**src/rtl/icache_pkg.sv**
```systemverilog
// Shared types and sizing for the direct-mapped instruction cache.
package icache_pkg;

  localparam int unsigned WORD_W = 32;
  typedef logic [WORD_W-1:0] word_t;

  localparam int unsigned ICACHE_SETS      = 16;
  localparam int unsigned ICACHE_IDX_W     = $clog2(ICACHE_SETS);
  localparam int unsigned ICACHE_TAG_W     = WORD_W - ICACHE_IDX_W - 2;
  // Widest tag any SETS setting can need; narrower tags are zero-extended into it.
  localparam int unsigned ICACHE_TAG_MAX_W = WORD_W - 2;

  typedef struct packed {
    logic                        valid;
    logic [ICACHE_TAG_MAX_W-1:0] tag;
    word_t                       data;
  } icache_frame_t;

  typedef enum logic {
    COMPARE = 1'b0,
    FILL    = 1'b1
  } icache_state_t;

endpackage

```
**src/rtl/sat_counter32.sv**
```systemverilog
// 32-bit event counter with synchronous clear that sticks at all-ones.
module sat_counter32 #(
  parameter logic [31:0] CLR_VAL = 32'h0
) (
  input  logic        clk,
  input  logic        clr,
  input  logic        inc,
  output logic [31:0] count
);

  always_ff @(posedge clk) begin
    if (clr) begin
      count <= CLR_VAL;
    end else if (inc && (count != 32'hFFFF_FFFF)) begin
      count <= count + 32'd1;
    end
  end

endmodule

```
**src/rtl/icache_direct.sv**
```systemverilog
// Direct-mapped, one-word-per-block instruction cache with single-word fills
// and saturating hit/miss counters.
module icache_direct
  import icache_pkg::*;
#(
  parameter int unsigned SETS     = ICACHE_SETS,
  parameter word_t       CNT_INIT = '0
) (
  input  logic  CLK,
  input  logic  RST,
  input  logic  imemREN,
  input  word_t imemaddr,
  output logic  ihit,
  output word_t imemload,
  output logic  iREN,
  output word_t iaddr,
  input  logic  iwait,
  input  word_t iload,
  output word_t hit_count,
  output word_t miss_count
);

  localparam int unsigned IDX_W  = $clog2(SETS);
  localparam int unsigned TAG_W  = WORD_W - IDX_W - 2;
  localparam int unsigned LINE_W = WORD_W - 2;

  icache_state_t state_q, state_d;
  icache_frame_t frames_q [SETS];
  icache_frame_t req_frame_c;
  logic [LINE_W-1:0] miss_addr_q;

  logic [TAG_W-1:0] req_tag_c, fill_tag_c;
  logic [IDX_W-1:0] req_idx_c, fill_idx_c;
  logic             tag_match_c;
  logic             hit_c, miss_c, fill_done_c;
  logic             unused_offset_c;

  assign req_tag_c       = imemaddr[WORD_W-1:IDX_W+2];
  assign req_idx_c       = imemaddr[IDX_W+1:2];
  assign unused_offset_c = ^imemaddr[1:0];
  assign fill_tag_c      = miss_addr_q[LINE_W-1:IDX_W];
  assign fill_idx_c      = miss_addr_q[IDX_W-1:0];
  assign req_frame_c     = frames_q[req_idx_c];
  assign tag_match_c     = (req_frame_c.tag == ICACHE_TAG_MAX_W'(req_tag_c));

  always_ff @(posedge CLK) begin
    if (RST) begin
      state_q <= COMPARE;
    end else begin
      state_q <= state_d;
    end
  end

  always_comb begin
    state_d = state_q;
    unique case (state_q)
      COMPARE: if (miss_c)      state_d = FILL;
      FILL:    if (fill_done_c) state_d = COMPARE;
      default:                  state_d = COMPARE;
    endcase
  end

  // Lookup result and memory-side request; iREN/iaddr depend on registers only.
  always_comb begin
    ihit        = 1'b0;
    imemload    = '0;
    iREN        = 1'b0;
    iaddr       = {miss_addr_q, 2'b00};
    hit_c       = 1'b0;
    miss_c      = 1'b0;
    fill_done_c = 1'b0;
    unique case (state_q)
      COMPARE: begin
        hit_c  = imemREN & req_frame_c.valid & tag_match_c;
        miss_c = imemREN & ~hit_c;
        ihit   = hit_c;
        if (hit_c) imemload = req_frame_c.data;
      end
      FILL: begin
        iREN        = 1'b1;
        fill_done_c = ~iwait;
      end
      default: ;
    endcase
  end

  always_ff @(posedge CLK) begin
    if (RST) begin
      miss_addr_q <= '0;
    end else if (miss_c) begin
      miss_addr_q <= imemaddr[WORD_W-1:2];
    end
  end

  // Reset clears only valid bits; a fill replaces the whole frame.
  always_ff @(posedge CLK) begin
    if (RST) begin
      for (int i = 0; i < SETS; i++) frames_q[i].valid <= 1'b0;
    end else if (fill_done_c) begin
      frames_q[fill_idx_c] <= '{valid: 1'b1, tag: ICACHE_TAG_MAX_W'(fill_tag_c), data: iload};
    end
  end

  sat_counter32 #(.CLR_VAL(CNT_INIT)) u_hit_cnt (
    .clk   (CLK),
    .clr   (RST),
    .inc   (hit_c),
    .count (hit_count)
  );

  sat_counter32 #(.CLR_VAL(CNT_INIT)) u_miss_cnt (
    .clk   (CLK),
    .clr   (RST),
    .inc   (miss_c),
    .count (miss_count)
  );

endmodule

```
**config.mk**
```make
export PLATFORM = asap7
export DESIGN_NAME = icache_direct
export DESIGN_NICKNAME = d
export VERILOG_FILES = /design/src/rtl/icache_pkg.sv /design/src/rtl/sat_counter32.sv /design/src/rtl/icache_direct.sv
export SDC_FILE = /design/constraint.sdc
export NUM_CORES = 1
export LEC_CHECK = 0
export BUFFER_PORTS_ARGS = -buffer_cell BUFx2_ASAP7_75t_R
export CORE_ASPECT_RATIO = 0.9
export CORE_UTILIZATION = 45
export CORNER = TC
export CTS_BUF_LIST = BUFx8_ASAP7_75t_R
export CTS_CLUSTER_DIAMETER = 20
export DETAILED_ROUTE_END_ITERATION = 6
export GPL_TIMING_DRIVEN = 1
export PLACE_DENSITY = 0.64
export SETUP_SLACK_MARGIN = 40.0
export SLEW_MARGIN = 20
export SYNTH_ARGS = -nofsm -noshare
export SYNTH_HDL_FRONTEND = slang
export SYNTH_SLANG_ARGS = --single-unit
```
**constraint.sdc**
```tcl
# times in ps, capacitances in fF
create_clock -name CLK -period 550 [get_ports CLK]
set_clock_uncertainty 20 [all_clocks]
set_input_delay 27.5 -clock CLK [delete_from_list [all_inputs] [get_ports CLK]]
set_output_delay 27.5 -clock CLK [all_outputs]
set_load 5 [all_outputs]
```
==> results of run 1 <==
==> sequential cells by signal, summed over array words and instances (netlist names) <==
| register | cells |
|---|---|
| u_miss_cnt.count | 32 |
| u_hit_cnt.count | 32 |
| state_q | 1 |
| miss_addr_q | 30 |
| frames_q | 944 |
==> cells by family after synthesis <==
logic type | Yosys count
simple gates | 1759
flops | 1039
buf+inv | 1084
compound gates | 1911
other cells | 1
xor+xnor | 15
==> critical path, stage by stage (launching register included) <==
cell      delay [ps]
DFFHQNx1          60
NAND2x1           11
OA211x2           35
OR3x1             36
NAND3x1           18
AND4x2            45
AND5x2            46
NAND3x1           22
OR5x1             60
INVx3             26
BUFx12f           26
OA21x2            29
BUFx6f            19
==> synth_stat cells, types with 35 or more instances <==
cell,n
AND2x2,67
AND3x1,305
AO21x1,795
BUFx2,496
DFFHQNx1,1039
INVx1,551
NAND2x1,761
NOR2x1,352
OA211x2,460
OA21x2,522
OAI21x1,43
OR3x1,150
OR4x1,35
==> final cells by class <==
class                           instances  area (um^2)  area share (%)
Tap cell                              351        10.24           1.306
Clock buffer                          153        26.77           3.415
Tie cell                                2      0.08748         0.01116
Multi-Input combinational cell       3685        355.5           45.36
Timing Repair Buffer                  677        60.01           7.656
Sequential cell                      1039        303.0           38.65
Clock inverter                         64        3.835          0.4892
Inverter                              554        24.39           3.112
==> routing by layer <==
layer	global-route usage, %	share of wire, %	vias up
M7	0	0	-
M6	0	0.016	0
M5	1.878	1.9	2
M4	2.787	11	326
M3	24.18	46	3371
M2	31.61	41	30287
M1	-	-	20138
==> through the flow <==
step / cells / util, %
CTS: 6515 / 49.03
floorplan: 5810 / -
global placement: 6013 / 45.68
finish: 6525 / 49.17
detailed placement: 6013 / 45.68
global route: 6525 / 49.17
==> final timing paths <==
check / cells after the start / slack, ps / start / to
worst max register to register: 13 / 36 / frames_q[1][50] / u_hit_cnt.count[30]
worst max-delay path: 12 / -55 / frames_q[1][50] / imemload[26]
worst min-delay path: 6 / 13 / iload[5] / frames_q[5][5]
worst min register to register: 1 / 34 / frames_q[14][38] / frames_q[14][38]
==> power by group <==
part | internal, W | switching [W] | total (W)
clock network | 0.000962 | 0.000827 | 0.00179
registers | 0.00267 | 0.000130 | 0.00280
logic | 0.000533 | 0.000472 | 0.00101
==> repair_timing <==
item,4_1_cts,5_1_grt
setup endpoints to repair,41,60
hold buffers,277,0
setup buffers,8,9
endpoints found under the hold margin,574,0
resized for setup,74,32
pin swaps,2,3
==> out/results.tsv, run 1 <==
stage	metric	value	unit
yosys	postSynthCellCount	5809	
critical_path	cp.arrival	557	ps
yosys	synth_largest_area_cell	DFFHQNx1	
yosys	ys_seq_elements	1039	
sta	slew_viol_final	0	
floorplanning	die_w	44.23	um
yosys	syn_area_per_cell	0.1243	um^2
run_status	status	complete, but fails checks	
sta	max_freq	1654	MHz
yosys	synth.area.top_cells	DFFHQNx1 (42%), AO21x1 (9.6%), NAND2x1 (9.2%)	
cells_and_area	layout-drive-gt1-share	32.20	%
drt	route.detailed.drc	0	
sta	setup_tns	-1633	ps
sta	tightest_slew	246.7	ps
floorplanning	core_area	1594	um^2
clock_tree	cts_buffers	121	
sta	setup_violations	33	
drt	wl_m2	7692	um
sta	hold_viol	0	
critical_path	required	502	ps
yosys	synth-simple-area-share	21.76	%
yosys	synth_comb_area_leader	compound AO/OA/AOI/OAI gates	
place	pre_cts_ws	-6.823	ps
yosys	synthXorXnorAreaFrac	0.3331	%
drt	postRouteAntennaNets	0	
power	irDropWorstVdd	3.041	mV
floorplanning	io_pins	198	
drt	viasPerCell	8.295	
place	io_buffers	193	
grt	grt_pass1_vias	46057	
place	place_congestion	0.5588	
floorplanning	initial_core_util	45.30	%
drt	dr.pass1.iters	4	
cells_and_area	fin_nets	6148	
yosys	yosysWarnings	1	
grt	grt_pass1_wl	27450	um
yosys	synth_fa_ha_area_share	0	%
grt	grt_max_degree	141	
place	placed_area	728.2	um^2
critical_path	cp-start-kind	register	
job	cap_violations	0	
sta	fin_ws	-54.64	ps
sta	post-route-period-util	109.9	%
clock_tree	cts_tree	built	
critical_path	worst_setup_path_end_kind	output pin	
floorplanning	rows	140	
cells_and_area	diodes	0	
drt	wl_m3	8756	um
drt	vias	54124	
floorplanning	dieArea	1769	um^2
power	power-per-cell-area	7142	nW/um^2
yosys	async_flop_share	0	%
sta	holdWs	13.25	ps
drt	wl_per_cell	2.899	um
clock_tree	clk_pin_slew	16	ps
clock_tree	clk_latency	109	ps
critical_path	path_max_fanout	18	
cells_and_area	finish.instance_area	783.9	um^2
sta	relSlewSlack	22.91	%
run_status	violations	negative setup slack	
clock_tree	htreeDepth	3	
cells_and_area	fillers	8074	
yosys	synth_cell_types	39	
clock_tree	cts_root_buffer	BUFx8	
cells_and_area	final_common_cell	DFFHQNx1	
drt	wl	18920	um
sta	rsz0062_at_grt	true	
power	power.leakage	754.2	nW
drt	wl_m4	2095	um
sta	min_period	604.6	ps
grt	grtUsageTotal	12.38	%
yosys	ys.flop_type	DFFHQNx1	
clock_tree	cts.sinks	1039	
yosys	synth-compound-area-share	27.10	%
min_path	hold_path.class	in -> reg	
place	place_hpwl	11170	um
drt	drtIter0Drc	1288	
yosys	synth_area	722.1	um^2
yosys	synth_top_area_share	41.96	%
cells_and_area	final_cell_mix	DFFHQNx1 (1039), AO21x1 (795), NAND2x1 (760)	
power	finalPower	0.005598	W
critical_path	critical_path_class	reg -> out	
floorplanning	die_h	40.00	um
clock_tree	cts_buffer_depth	3	
grt	gr-total-overflow	0	
cells_and_area	area_growth	8.549	%
yosys	ys_seq_area_share	41.96	%
No activity file was read; power rests on OpenSTA's default activity.
==> run 2: changes to the inputs <==
--- a/config.mk
+++ b/config.mk
@@ -15,6 +15,7 @@
 export GPL_TIMING_DRIVEN = 1
 export PLACE_DENSITY = 0.64
 export SETUP_SLACK_MARGIN = 40.0
+export SKIP_CTS_REPAIR_TIMING = 1
 export SLEW_MARGIN = 20
 export SYNTH_ARGS = -nofsm -noshare
 export SYNTH_HDL_FRONTEND = slang
==> run 2 against run 1 <==
The flow still finishes with violations (negative setup slack). Wire length about the same. Sequential cell count unchanged. Critical path depth unchanged. Via count decreased by 0.31%. Non-clock buffer count decreased by 8. Critical path type unchanged. Critical endpoint is now imemload[22]. Largest cell class unchanged.
==> out/results.tsv, run 2 (same netlist as run 1, synthesis figures left out) <==
stage	metric	value	unit	change
power	power-per-cell-area	7153	nW/um^2	+0.16%
floorplanning	die_w	44.23	um	unchanged
place	place_hpwl	11170	um	unchanged
clock_tree	clk_latency	109	ps	about the same
place	place_inst	6013		unchanged
critical_path	path_cells	NAND2x1, OA211x2, OR3x1, NAND2x1, XNOR2x2, OA31x2, OR4x1, OR5x1, INVx3, BUFx12f, OA21x2, BUFx3		
floorplanning	io_pins	198		unchanged
cells_and_area	fillers	8094		+0.25%
floorplanning	initial_core_util	45.30	%	unchanged
clock_tree	cts_buffers	121		unchanged
min_path	worstHoldEndpoint	miss_addr_q[24]		
run_status	status	complete, but fails checks		
critical_path	path_depth	12		unchanged
cells_and_area	final_cell_mix	DFFHQNx1 (1039), AO21x1 (795), NAND2x1 (761)		
sta	setup_violations	33		unchanged
sta	fin_ws	-58.96	ps	-4.313 ps
critical_path	r2r-end	u_hit_cnt.count[30]		
drt	wl	18900	um	about the same
critical_path	required	502	ps	about the same
cells_and_area	diodes	0		unchanged
cells_and_area	top_regs	frames_q (944), u_hit_cnt.count (32), u_miss_cnt.count (32)		
critical_path	cp.arrival	561	ps	+4 ps
clock_tree	clk_pin_slew	16	ps	about the same
critical_path	max_stage_delay	62	ps	+2 ps
min_path	hold_path.class	in -> reg		
drt	dr.pass1.iters	7		+3
cells_and_area	finish.instance_area	782.3	um^2	-0.20%
floorplanning	dieArea	1769	um^2	unchanged
place	placed_area	728.2	um^2	unchanged
critical_path	worst_setup_path_end_kind	output pin		
cells_and_area	layout-drive-gt1-share	32.06	%	-0.14 points
grt	gr-total-overflow	0		unchanged
cells_and_area	area_growth	8.333	%	
power	finalPower	0.005596	W	about the same
drt	wl_per_cell	2.900	um	about the same
sta	max_freq	1642	MHz	-0.71%
critical_path	r2r_cells	13		unchanged
drt	drtIter0Drc	1296		+0.62%
drt	postRouteAntennaNets	0		unchanged
floorplanning	core_area	1594	um^2	unchanged
min_path	hold_depth	7		+1
clock_tree	cts_tree	built		
clock_tree	htreeDepth	3		unchanged
cells_and_area	largest_reg_flops	944		unchanged
critical_path	slowest_stage	OR5x1		
critical_path	cp_num_buf_inv	3		unchanged
floorplanning	die_h	40.00	um	unchanged
drt	vias	53954		-0.31%
sta	min_period	609.0	ps	+4.313 ps
critical_path	crit_path_frequent_cell	NAND2x1		
drt	wl_m2	7691	um	about the same
grt	grt_pass1_vias	44613		-3.1%
sta	post-route-period-util	110.7	%	+0.78 points
drt	wl_m3	8770	um	+0.16%
critical_path	cp_top_family	simple AND/OR/NAND/NOR gates		
cells_and_area	fin_nets	6140		-0.13%
clock_tree	cts_root_buffer	BUFx8		
cells_and_area	final_common_cell	DFFHQNx1		
cells_and_area	final_cells	6517		-0.12%
sta	relSlewSlack	25.83	%	+2.9 points
min_path	min-delay-start	imemaddr[26]		
job	cap_violations	0		unchanged
drt	wl_m4	2088	um	-0.33%
clock_tree	cts_buffer_depth	3		unchanged
critical_path	cp-start-kind	register		
critical_path	critical_path_class	reg -> out		
power	power.leakage	750.4	nW	-0.50%
sta	rsz0062_at_grt	true		
cells_and_area	top_register	frames_q		
critical_path	ff2ff_setup_slack	34	ps	-2 ps
sta	setup_tns	-1775	ps	-141.6 ps
place	io_buffers	193		unchanged
critical_path	path_max_fanout	18		unchanged
sta	hold_viol	0		unchanged
drt	route.detailed.drc	0		unchanged
clock_tree	cts.sinks	1039		unchanged
grt	grtUsageTotal	12.20	%	-0.17 points
grt	grt_max_degree	141		unchanged
run_status	violations	negative setup slack		
drt	viasPerCell	8.279		-0.19%
place	place_congestion	0.5588		unchanged
grt	grt_pass1_wl	26970	um	-1.7%
sta	slew_viol_final	0		unchanged
place	pre_cts_ws	-6.823	ps	unchanged
floorplanning	rows	140		unchanged
sta	tightest_slew	237.3	ps	-9.331 ps
critical_path	r2r-start	frames_q[5][41]		
power	irDropWorstVdd	3.052	mV	+0.38%
==> run 2: cell types whose count changed in the layout (fill, tap and decap cells not counted), sizes merged <==
cell	before	now
BUF	830	822
==> run 2: tightest hold or removal path, cell delays in order <==
cell and delay [ps]:
BUFx2 15, BUFx2 20, BUFx2 19, OA21x2 22, BUFx2 18, OA21x2 15
BUFx2 17
==> run 2: cell type report <==
class	count	area [um^2]	area share, %
inverter	554	24.39	3.118
tie	2	0.08748	0.01118
timing repair buffer	669	58.70	7.503
clock inverter	64	3.835	0.4902
multi-input combinational	3685	355.3	45.42
sequential	1039	303.0	38.73
tap	351	10.24	1.308
clock buffer	153	26.77	3.422
==> run 2: worst max-delay path by stage <==
stage	start	to	slack (ps)
after floorplan	imemaddr[2]	imemload[22]	41
after global placement	imemaddr[3]	imemload[23]	-5
after detailed placement	imemaddr[3]	imemload[22]	-7
after CTS	frames_q[13][50]	imemload[19]	-82
after global routing	frames_q[7][43]	imemload[22]	-79
final	frames_q[5][41]	imemload[22]	-59
==> run 2: routing by layer <==
layer	up-vias	share of wire, %	GRT usage [%]
M1	20122	-	-
M2	30236	41	31.26
M3	3275	46	23.55
M4	317	11	2.916
M5	2	1.8	1.983
M6	2	0	0
M7	-	0	0
==> run 2: stage by stage <==
stage	hold WS (ps)	utilization (%)
after floorplan	26.02	-
after global placement	33.63	45.68
after detailed placement	32.50	45.68
after CTS	-69.47	47.60
after global routing	0.5654	49.07
final	10.69	49.07
==> run 2: power by group <==
part           internal [W]  switching [W]  leakage (nW)
Sequential          0.00267       0.000130           228
Clock              0.000962       0.000828          39.3
Combinational      0.000531       0.000471           483
==> run 3: changes to the inputs <==
==> constraint.sdc (replaced) <==
# times in ps, capacitances in fF
create_clock -name CLK -period 630 [get_ports CLK]
set_clock_uncertainty 20 [all_clocks]
set_input_delay 31.5 -clock CLK [delete_from_list [all_inputs] [get_ports CLK]]
set_output_delay 31.5 -clock CLK [all_outputs]
set_load 5 [all_outputs]
==> run 3 against run 2 <==
The flow now finishes without violations. Combinational power down 14%. Via count down 1.2%. Sequential share of layout area up 0.20 points. Wire length down 2.4%.
==> out/results.tsv, run 3 (same netlist as run 1, synthesis figures left out) <==
stage	metric	value	unit	change
cells_and_area	top_register	frames_q		
critical_path	cp-start-kind	register		
drt	wl_m4	1958	um	-6.2%
sta	hold_viol	0		unchanged
sta	post-route-period-util	99.50	%	
min_path	hold_path.class	in -> reg		
clock_tree	cts.sinks	1039		unchanged
critical_path	crit_path_frequent_cell	BUFx6f		
cells_and_area	fin_nets	6073		-1.1%
cells_and_area	final_cell_mix	DFFHQNx1 (1039), AO21x1 (795), NAND2x1 (759)		
sta	min_period	626.8	ps	
drt	postRouteAntennaNets	0		unchanged
clock_tree	clk_pin_slew	15	ps	about the same
floorplanning	dieArea	1769	um^2	unchanged
cells_and_area	area_growth	7.767	%	
critical_path	max_stage_delay	60	ps	-3 ps
grt	grt_pass1_vias	44386		-0.51%
job	cap_violations	0		unchanged
floorplanning	io_pins	198		unchanged
floorplanning	rows	140		unchanged
critical_path	cp_num_buf_inv	4		+1
sta	rsz0062_at_grt	true		
drt	route.detailed.drc	0		unchanged
critical_path	critical_path_class	reg -> out		
cells_and_area	diodes	0		unchanged
floorplanning	initial_core_util	45.30	%	unchanged
place	placed_area	721.4	um^2	-0.93%
clock_tree	cts_buffers	121		unchanged
drt	wl	18450	um	-2.4%
critical_path	required	579	ps	+76 ps
floorplanning	core_area	1594	um^2	unchanged
cells_and_area	final_cells	6454		-0.97%
sta	setup_violations	0		-100%
place	pre_cts_ws	23.33	ps	+30.15 ps
floorplanning	die_h	40.00	um	unchanged
place	place_inst	5950		-1.0%
cells_and_area	top_regs	frames_q (944), u_hit_cnt.count (32), u_miss_cnt.count (32)		
cells_and_area	final_common_cell	DFFHQNx1		
sta	max_freq	1595	MHz	
critical_path	path_cells	NAND2x1, OA211x2, OR3x1, AND4x1, OR4x1, AO21x1, OR4x1, OR5x1, INVx4, BUFx6f, BUFx6f, OA21x2, BUFx6f		
run_status	status	completed		
sta	tightest_slew	245.6	ps	+8.260 ps
floorplanning	die_w	44.23	um	unchanged
cells_and_area	layout-drive-gt1-share	31.46	%	-0.60 points
critical_path	slowest_stage	DFFHQNx1		
clock_tree	htreeDepth	3		unchanged
clock_tree	cts_tree	built		
drt	drtIter0Drc	1164		-10%
power	power.leakage	745.6	nW	-0.64%
critical_path	worst_setup_path_end_kind	output pin		
drt	viasPerCell	8.259		-0.24%
power	irDropWorstVdd	2.293	mV	-25%
drt	wl_m2	7602	um	-1.2%
critical_path	cp_top_family	simple AND/OR/NAND/NOR gates		
power	power-per-cell-area	6301	nW/um^2	-12%
clock_tree	cts_root_buffer	BUFx8		
critical_path	cp.arrival	575	ps	+14 ps
drt	wl_m3	8509	um	-3.0%
clock_tree	cts_buffer_depth	3		unchanged
grt	grt_pass1_wl	26480	um	-1.8%
cells_and_area	finish.instance_area	778.2	um^2	-0.52%
sta	slew_viol_final	0		unchanged
drt	wl_per_cell	2.859	um	-1.4%
cells_and_area	largest_reg_flops	944		unchanged
drt	dr.pass1.iters	4		-3
grt	grt_max_degree	106		-25%
grt	grtUsageTotal	11.91	%	-0.29 points
critical_path	path_max_fanout	4		-14
clock_tree	clk_latency	106	ps	-3 ps
place	place_hpwl	10600	um	-5.2%
place	io_buffers	193		unchanged
drt	vias	53306		-1.2%
sta	fin_ws	3.180	ps	+62.14 ps
grt	gr-total-overflow	0		unchanged
critical_path	ff2ff_setup_slack	86	ps	+52 ps
sta	relSlewSlack	23.25	%	-2.6 points
place	place_congestion	0.5579		-0.16%
run 3: cell types whose count changed in the layout (fill, tap and decap cells not counted), sizes merged:
cell     before  now
BUF         822  764
INV         616  612
CKINVDC       2    1
run 3: power by group:
group          switching (W)  leakage [nW]  internal (W)
registers           0.000112           228       0.00233
logic               0.000404           477      0.000456
clock network       0.000713          40.8      0.000883
run 3: final cells by class:
cell class / count / area [um^2]
clock inverter: 59 / 3.178
inverter: 554 / 24.41
multi-input combinational: 3685 / 355.7
fill: 8251 / 816.0
tap: 351 / 10.24
clock buffer: 162 / 28.34
timing repair buffer: 602 / 53.26
tie: 2 / 0.08748
sequential: 1039 / 303.0
run 3: tightest hold or removal path: stages:
cell and delay (ps):
BUFx2 16, BUFx2 23, BUFx2 21, OA21x2 22, BUFx2 18, OA21x2 15
run 3: through the flow:
step	util, %	power [W]	hold slack, ps	setup TNS (ps)
6_report	48.82	0.004903	8.736	0
5_1_grt	48.82	0.005024	0.4241	-292.1
4_1_cts	47.23	0.004870	-63.55	-653.3
3_5_place_dp	45.25	0.003323	32.47	0
3_3_place_gp	45.25	0.003319	31.74	0
2_1_floorplan	-	0.003229	30.02	0
run 3: final timing paths:
check,from,end,depth (start not counted)
setup reg to reg,frames_q[1][43],u_hit_cnt.count[10],15
setup / recovery,frames_q[1][43],imemload[16],13
hold / removal,imemaddr[19],miss_addr_q[17],6
hold reg to reg,frames_q[14][38],frames_q[14][38],1
run 3: layer usage:
layer	track usage, %	part of all wire [%]
M3	22.88	46
M4	3.017	11
M2	30.40	41
M7	0.003110	0.054
M5	2.034	2.0
M6	0	0
